<file path="config.mk">
export PLATFORM = asap7
export DESIGN_NAME = additionneur_sequentiel
export DESIGN_NICKNAME = d
export VERILOG_FILES = /design/src/rtl/additionneur_sequentiel_pkg.sv /design/src/rtl/additionneur_1bit.sv /design/src/rtl/additionneur_nbit.sv /design/src/rtl/additionneur_sequentiel.sv
export SDC_FILE = /design/constraint.sdc
export NUM_CORES = 1
export LEC_CHECK = 0
export BUFFER_PORTS_ARGS = -buffer_cell BUFx2_ASAP7_75t_R
export CAP_MARGIN = 20
export CORE_MARGIN = 0.5
export CORE_UTILIZATION = 55
export CORNER = WC
export CTS_CLUSTER_SIZE = 12
export DETAILED_ROUTE_END_ITERATION = 10
export GPL_TIMING_DRIVEN = 0
export PLACE_DENSITY = 0.8
export SLEW_MARGIN = 20
export SYNTH_ARGS = -nofsm -noshare
export SYNTH_HDL_FRONTEND = slang
export SYNTH_SLANG_ARGS = --single-unit
</file>
<file path="constraint.sdc">
# times in ps, capacitances in fF
create_clock -name clk -period 990 [get_ports clk]
set_clock_uncertainty 20 [all_clocks]
set_input_delay 99 -clock clk [delete_from_list [all_inputs] [get_ports clk]]
set_output_delay 99 -clock clk [all_outputs]
set_load 1 [all_outputs]
</file>
<file path="src/rtl/additionneur_sequentiel_pkg.sv">
// Shared definitions for the sequential adder family.
// FSM state encoding and counter-width helper.
package additionneur_sequentiel_pkg;

    typedef enum logic [1:0] {
        IDLE = 2'd0,
        CALC = 2'd1,
        DONE = 2'd2
    } state_t;

    // ceil(log2(n)), never less than one bit
    function automatic int cnt_width(input int n);
        int w;
        w = 1;
        while ((1 << w) < n) begin
            w++;
        end
        return w;
    endfunction

endpackage

</file>
<file path="src/rtl/additionneur_1bit.sv">
// Full-adder cell.
// Bit-level building block of the ripple chain.
module additionneur_1bit (
    input  logic a,
    input  logic b,
    input  logic rin,
    output logic s,
    output logic rout
);

    assign s    = a ^ b ^ rin;
    assign rout = (a & b) | (rin & (a ^ b));

endmodule

</file>
<file path="src/rtl/additionneur_nbit.sv">
// Combinational W-bit ripple adder built from 1-bit cells.
// Also exports the carry entering the MSB for overflow detection.
module additionneur_nbit #(
    parameter int W = 1
) (
    input  logic [W-1:0] a,
    input  logic [W-1:0] b,
    input  logic         rin,
    output logic [W-1:0] s,
    output logic         rout,
    output logic         cmsb
);

    logic [W:0] c;

    assign c[0] = rin;

    for (genvar i = 0; i < W; i++) begin : g_bit
        additionneur_1bit u_bit (
            .a    (a[i]),
            .b    (b[i]),
            .rin  (c[i]),
            .s    (s[i]),
            .rout (c[i+1])
        );
    end

    assign rout = c[W];
    assign cmsb = c[W-1];

endmodule

</file>
<file path="src/rtl/additionneur_sequentiel.sv">
// Multi-cycle adder/subtractor, CHUNK bits per clock.
// Valid/ready on both sides; result held in DONE until taken.
module additionneur_sequentiel
    import additionneur_sequentiel_pkg::*;
#(
    parameter int WIDTH = 8,
    parameter int CHUNK = 2
) (
    input  logic             clk,
    input  logic             rst_n,
    input  logic             in_valid,
    output logic             in_ready,
    input  logic [WIDTH-1:0] a,
    input  logic [WIDTH-1:0] b,
    input  logic             rin,
    input  logic             sub,
    output logic             out_valid,
    input  logic             out_ready,
    output logic [WIDTH-1:0] s,
    output logic             rout,
    output logic             ovf
);

    if (WIDTH < 1 || CHUNK < 1 || CHUNK > WIDTH
        || (WIDTH % CHUNK) != 0) begin : g_bad_cfg
        $fatal(1, "additionneur_sequentiel: invalid WIDTH/CHUNK");
    end

    localparam int N  = WIDTH / CHUNK;
    localparam int CW = cnt_width(N);
    localparam logic [CW-1:0] LAST = CW'(N - 1);

    state_t           state_q, state_d;
    logic [CW-1:0]    cnt_q, cnt_d;
    logic             carry_q, carry_d;
    logic [WIDTH-1:0] a_q, a_d;
    logic [WIDTH-1:0] b_q, b_d;
    logic [WIDTH-1:0] s_q, s_d;
    logic             rout_q, rout_d;
    logic             ovf_q, ovf_d;
    logic             run_q;

    logic [CHUNK-1:0] ca, cb, cs;
    logic             co, cm;

    assign ca = a_q[cnt_q*CHUNK +: CHUNK];
    assign cb = b_q[cnt_q*CHUNK +: CHUNK];

    additionneur_nbit #(
        .W (CHUNK)
    ) u_nbit (
        .a    (ca),
        .b    (cb),
        .rin  (carry_q),
        .s    (cs),
        .rout (co),
        .cmsb (cm)
    );

    always_comb begin
        state_d = state_q;
        cnt_d   = cnt_q;
        carry_d = carry_q;
        a_d     = a_q;
        b_d     = b_q;
        s_d     = s_q;
        rout_d  = rout_q;
        ovf_d   = ovf_q;
        unique case (state_q)
            IDLE: begin
                if (in_valid && run_q) begin
                    a_d     = a;
                    b_d     = sub ? ~b : b;
                    carry_d = sub ? ~rin : rin;
                    cnt_d   = '0;
                    state_d = CALC;
                end
            end
            CALC: begin
                s_d[cnt_q*CHUNK +: CHUNK] = cs;
                carry_d = co;
                if (cnt_q == LAST) begin
                    rout_d  = co;
                    ovf_d   = co ^ cm;
                    state_d = DONE;
                end else begin
                    cnt_d = cnt_q + 1'b1;
                end
            end
            DONE: begin
                if (out_ready) begin
                    state_d = IDLE;
                end
            end
            default: state_d = IDLE;
        endcase
    end

    always_ff @(posedge clk) begin
        if (!rst_n) begin
            state_q <= IDLE;
            cnt_q   <= '0;
            carry_q <= 1'b0;
            a_q     <= '0;
            b_q     <= '0;
            s_q     <= '0;
            rout_q  <= 1'b0;
            ovf_q   <= 1'b0;
            run_q   <= 1'b0;
        end else begin
            state_q <= state_d;
            cnt_q   <= cnt_d;
            carry_q <= carry_d;
            a_q     <= a_d;
            b_q     <= b_d;
            s_q     <= s_d;
            rout_q  <= rout_d;
            ovf_q   <= ovf_d;
            run_q   <= 1'b1;
        end
    end

    // run_q keeps in_ready low until the first edge out of reset
    assign in_ready  = run_q && (state_q == IDLE);
    assign out_valid = (state_q == DONE);
    assign s         = s_q;
    assign rout      = rout_q;
    assign ovf       = ovf_q;

endmodule
</file>
==> out/metrics.csv, run 1 <==
metric,value,unit
outcome,"finished, final reports clean",
grt_overflow_total,0,
wirelength,377,µm
ys_ff_latch,32,
vias,1662,
rows,25,
min_delay_path_depth,1,
start_kind,flip-flop,
worst_slack,405,ps
yosysSeqAreaShare,0.364,
path_cells,"BUFx3, BUFx2, AND2x2, AO21x1, OA21x2, FAx1, FAx1, INVx1, OA211x2, BUFx2",
setup_violations,0,
vdd_drop_max,411,µV
cp-end-kind,flip-flop,
wl_m4,28,µm
diodes,0,
rsz0062_at_grt,no,
maxSlewViolCount,0,
worstPathMaxFanout,10,
wl_m2,159,µm
numCtsBuffers,5,
viasPerCell,5.75,
slowest_stage,DFFHQNx1,
post-route-period-util,0.591,
m3_length,176,µm
die_y,7.82,µm
cts_tree,built,
leakagePower,413,nW
clk_path_buf_depth,2,
worstSetupPathType,flip-flop to flip-flop,
grt_pass1_wl,650,µm
worst_pin_slew,145,ps
hold_violations,0,
dr.pass1.iters,2,
wl_per_cell,1.30,µm
min_path_type,input pin to flip-flop,
ctsResizeCount,0,
worst_ep_arrival_time,621,ps
r2r_cells,10,
cts.sink_count,32,
grt_pass1_vias,1519,
clock_latency,75,ps
dr.first_iter.drc_count,28,
die_w,7.82,µm
slowest_delay,80,ps
place_hpwl,288,µm
internal_power,0.0450,mW
start_util,0.562,
syn_area_per_cell,0.127,µm²
fmax,1.71,GHz
p_sw,0.0160,mW
fin_crit,585,ps
cts-root-buf,BUFx2,
worstHoldEndpoint,run_q,
io_buffers,32,
r2r_start,cnt_q[0],
groute.usage.overall,0.0893,
drive_gt1_frac,0.561,
rrSetupSlack,405,ps
drtAntennaViolNets,0,
dieArea,61.2,µm²
htreeDepth,2,
syn_area,25.6,µm²
maxCapViolCount,0,
slew_headroom,0.547,
grt_max_degree,11,
drc,0,
powerDensity,2060,mW/mm²
nNetsFinal,265,
hp-start,rst_n,
swShare,0.261,
synthCells,202,
combPwrFrac,0.248,
cts.hold.buffers_added,0,
gp_congestion,0.480,
synth_fp_nets,226,
synthDistinctLibCells,26,
yosysWarningCount,1,
place_ws,407,ps
core_area,45.6,µm²
clkTransAtPathRegs,41,ps
setup_tns,0,ps
p_seq_frac,0.542,
ios,34,
clkPwrFrac,0.210,
cp.required,1026,ps
cts_setup_buffers,0,
worstReg2RegEnd,s[7],
areaGrowthSynthToFinish,16.2,%
cells in the mapped netlist, drive strengths merged:
library cell,n,share of area
NAND2,28,0.096
XNOR2,3,0.019
AOI21,2,0.0091
OA211,30,0.14
OR3,1,0.0034
DFFHQN,32,0.36
BUF,39,0.14
NOR2,1,0.0034
OA21,7,0.028
AND4,1,0.0040
XOR2,7,0.044
AO21,5,0.017
INV,25,0.046
OR4,5,0.020
OR2,4,0.014
OAI21,2,0.0091
AO32,1,0.0046
AOI211,1,0.0068
AND2,4,0.014
FA,2,0.016
AND3,2,0.0068
state kept, by name, indices dropped and copies added, names as in the netlist, 2 cells and up:
signal,flops
cnt_q,2
state_q,2
s,8
b_q,8
a_q,8
final cells by class:
type,count,area [µm²]
inverters,25,1.17
plain buffers,39,3.59
well taps,50,1.46
repair buffers,32,2.33
multi-input cells,106,11.5
clock buffers,5,0.365
fillers,255,15.8
flip-flops and latches,32,9.33
worst max path at each step:
stage / start / end / slack (ps) / cells past startpoint
finish: cnt_q[0] / s[7] / 405 / 10
global route: cnt_q[0] / s[7] / 384 / 10
CTS: cnt_q[0] / s[7] / 403 / 10
detailed placement: cnt_q[0] / s[3] / 407 / 10
global placement: cnt_q[0] / s[5] / 410 / 10
floorplan: cnt_q[0] / s[3] / 442 / 10
critical path: cells and delay by family, from the launching register on:
family	cells	cell delay, ps
simple gates	1	38
buf+inv	4	162
fa+ha+maj	2	141
compound gates	3	123
flops	1	80
power groups by stage:
stage	clock, mW	combinational [mW]	sequential [mW]
4_1_cts	0.0131	0.0153	0.0333
6_report	0.0129	0.0152	0.0333
3_3_place_gp	0	0.0152	0.0345
3_5_place_dp	0	0.0152	0.0345
5_1_grt	0.0141	0.0160	0.0334
2_1_floorplan	0	0.0127	0.0344
layer usage:
layer | vias to the layer above | global-route usage | part of all wire
M7 | - | 0 | 0
M6 | 0 | 0 | 0
M2 | 862 | 0.200 | 0.42
M1 | 708 | - | -
M3 | 74 | 0.169 | 0.47
M4 | 18 | 0.0337 | 0.074
M5 | 0 | 0.0346 | 0.034
stage by stage:
step           hold slack (ps)  power (mW)  std cells  utilization  area (µm²)
4_1_cts                   7.20      0.0617        289        0.653        29.8
5_1_grt                  0.431      0.0635        289        0.653        29.8
6_report                  7.29      0.0614        289        0.653        29.8
3_3_place_gp              94.5      0.0497        284        0.645        29.4
3_5_place_dp              94.3      0.0497        284        0.645        29.4
2_1_floorplan             63.0      0.0470        202            -        25.6
cells by family (layout without fill, tap and decap cells):
kind of cell	after synthesis	in the layout	share of synthesized area
flip-flops	32	32	0.364
buffers and inverters	64	101	0.186
AO/OA/AOI/OAI	48	48	0.211
adder cells (fa/ha/maj)	2	2	0.0159
AND/OR/NAND/NOR	46	46	0.161
XOR/XNOR	10	10	0.0626
cell usage in the layout, fill, tap and decap left out, drive strengths merged, types with 3 or more instances in the layout:
cell type and instances:
AND2 4, AO21 5, BUF 76, DFFHQN 32
INV 25, NAND2 28, OA21 7, OA211 30
OR2 4, OR4 5, XNOR2 3, XOR2 7
No activity file was read; power rests on OpenSTA's default activity.
==> inputs of run 2 (changes only) <==
clock period = 596 ps   (was 990 ps; I/O delays follow)
==> out/metrics.csv, run 2 (synthesis results as in run 1) <==
metric,value,unit
outcome,"finished, final reports clean",
maxSlewViolCount,0,
r2r_start,cnt_q[0],
nNetsFinal,269,
grt_overflow_total,0,
rows,25,
drc,0,
ios,34,
clk_path_buf_depth,2,
setup_violations,0,
slew_headroom,0.560,
grt_pass1_wl,655,µm
htreeDepth,2,
hold_violations,0,
dr.pass1.iters,3,
core_area,45.6,µm²
stdcell_count,293,
start_util,0.562,
final_cell_mix,"BUFx2, DFFHQNx1, OA211x2, NAND2x1, INVx1",
worstHoldEndpoint,run_q,
leakagePower,418,nW
placed_area,29.4,µm²
grt_max_degree,11,
cp.required,649,ps
post-route-period-util,0.967,
cts.sink_count,32,
fin_crit,576,ps
worstReg2RegEnd,s[7],
gp_congestion,0.480,
rrSetupSlack,20,ps
m3_length,180,µm
power.total,0.102,mW
die_y,7.82,µm
wirelength,378,µm
worstSetupPathType,flip-flop to flip-flop,
powerDensity,3390,mW/mm²
cp-end-kind,flip-flop,
dr.first_iter.drc_count,12,
min_path_type,input pin to flip-flop,
io_buffers,32,
worstPathMaxFanout,10,
vias,1666,
r2r_cells,10,
placed_cells,284,
setup_tns,0,ps
min_delay_path_depth,3,
drtAntennaViolNets,0,
areaGrowthSynthToFinish,17.4,%
wl_per_cell,1.29,µm
whs,21.8,ps
groute.usage.overall,0.0897,
numCtsBuffers,5,
cts-root-buf,BUFx2,
vdd_drop_max,680,µV
place_ws,12.9,ps
worst_ep_arrival_time,629,ps
hp-start,rst_n,
dieArea,61.2,µm²
worst_pin_slew,141,ps
grt_pass1_vias,1534,
wl_m2,154,µm
final_util,0.660,
final_area,30.1,µm²
wl_m4,30,µm
clkTransAtPathRegs,41,ps
viasPerCell,5.69,
start_kind,flip-flop,
drive_gt1_frac,0.568,
die_w,7.82,µm
fmax,1.74,GHz
clock_latency,74,ps
cts_tree,built,
worst_slack,19.9,ps
diodes,0,
place_hpwl,288,µm
final_common_cell,BUFx2,
maxCapViolCount,0,
run 2: cell types whose count changed in the layout (fill, tap and decap cells not counted):
| cell | delta |
|---|---|
| BUFx2 | +4 |
run 2: worst max-delay path: stages, from the launching register on:
cell,delay [ps]
DFFHQNx1,80
BUFx3,46
BUFx2,53
AND2x2,40
AO21x1,32
OA21x2,41
FAx1,55
FAx1,89
INVx1,35
OA211x2,53
BUFx2,30
run 2: where the power goes:
| group | leakage, nW | internal (mW) | total (mW) | switching (mW) |
|---|---|---|---|---|
| Combinational | 327 | 0.0150 | 0.0254 | 0.0101 |
| Sequential | 85.5 | 0.0533 | 0.0552 | 0.00185 |
| Clock | 4.71 | 0.00672 | 0.0212 | 0.0145 |
run 2: cell type report:
type | count | area (µm²)
clock buffer | 5 | 0.365
fill | 252 | 15.5
multi-input combinational | 106 | 11.5
tap | 50 | 1.46
inverter | 25 | 1.17
sequential | 32 | 9.33
timing repair buffer | 36 | 2.62
buffer | 39 | 3.59
run 2: timing repair:
item / in CTS / in global routing
endpoints found under the hold margin: 2 / 0
resized for setup: 0 / 0
endpoints found under the setup margin: 0 / 4
hold buffers: 3 / 0
setup buffers: 0 / 1
run 2: how the worst max path moves through the flow:
stage / slack [ps] / end / cells after the start / startpoint
floorplan: 48 / s[3] / 10 / cnt_q[0]
global placement: 16 / s[5] / 10 / cnt_q[0]
detailed placement: 13 / s[3] / 10 / cnt_q[0]
CTS: 9 / s[7] / 10 / cnt_q[0]
global route: -2 / s[7] / 10 / cnt_q[0]
finish: 20 / s[7] / 10 / cnt_q[0]
run 2: metal layers:
layer | global-route usage | part of all wire | up-vias
M1 | - | - | 716
M2 | 0.201 | 0.41 | 856
M3 | 0.171 | 0.48 | 74
M4 | 0.0323 | 0.079 | 20
M5 | 0.0346 | 0.034 | 0
M6 | 0 | 0 | 0
M7 | 0 | 0 | -
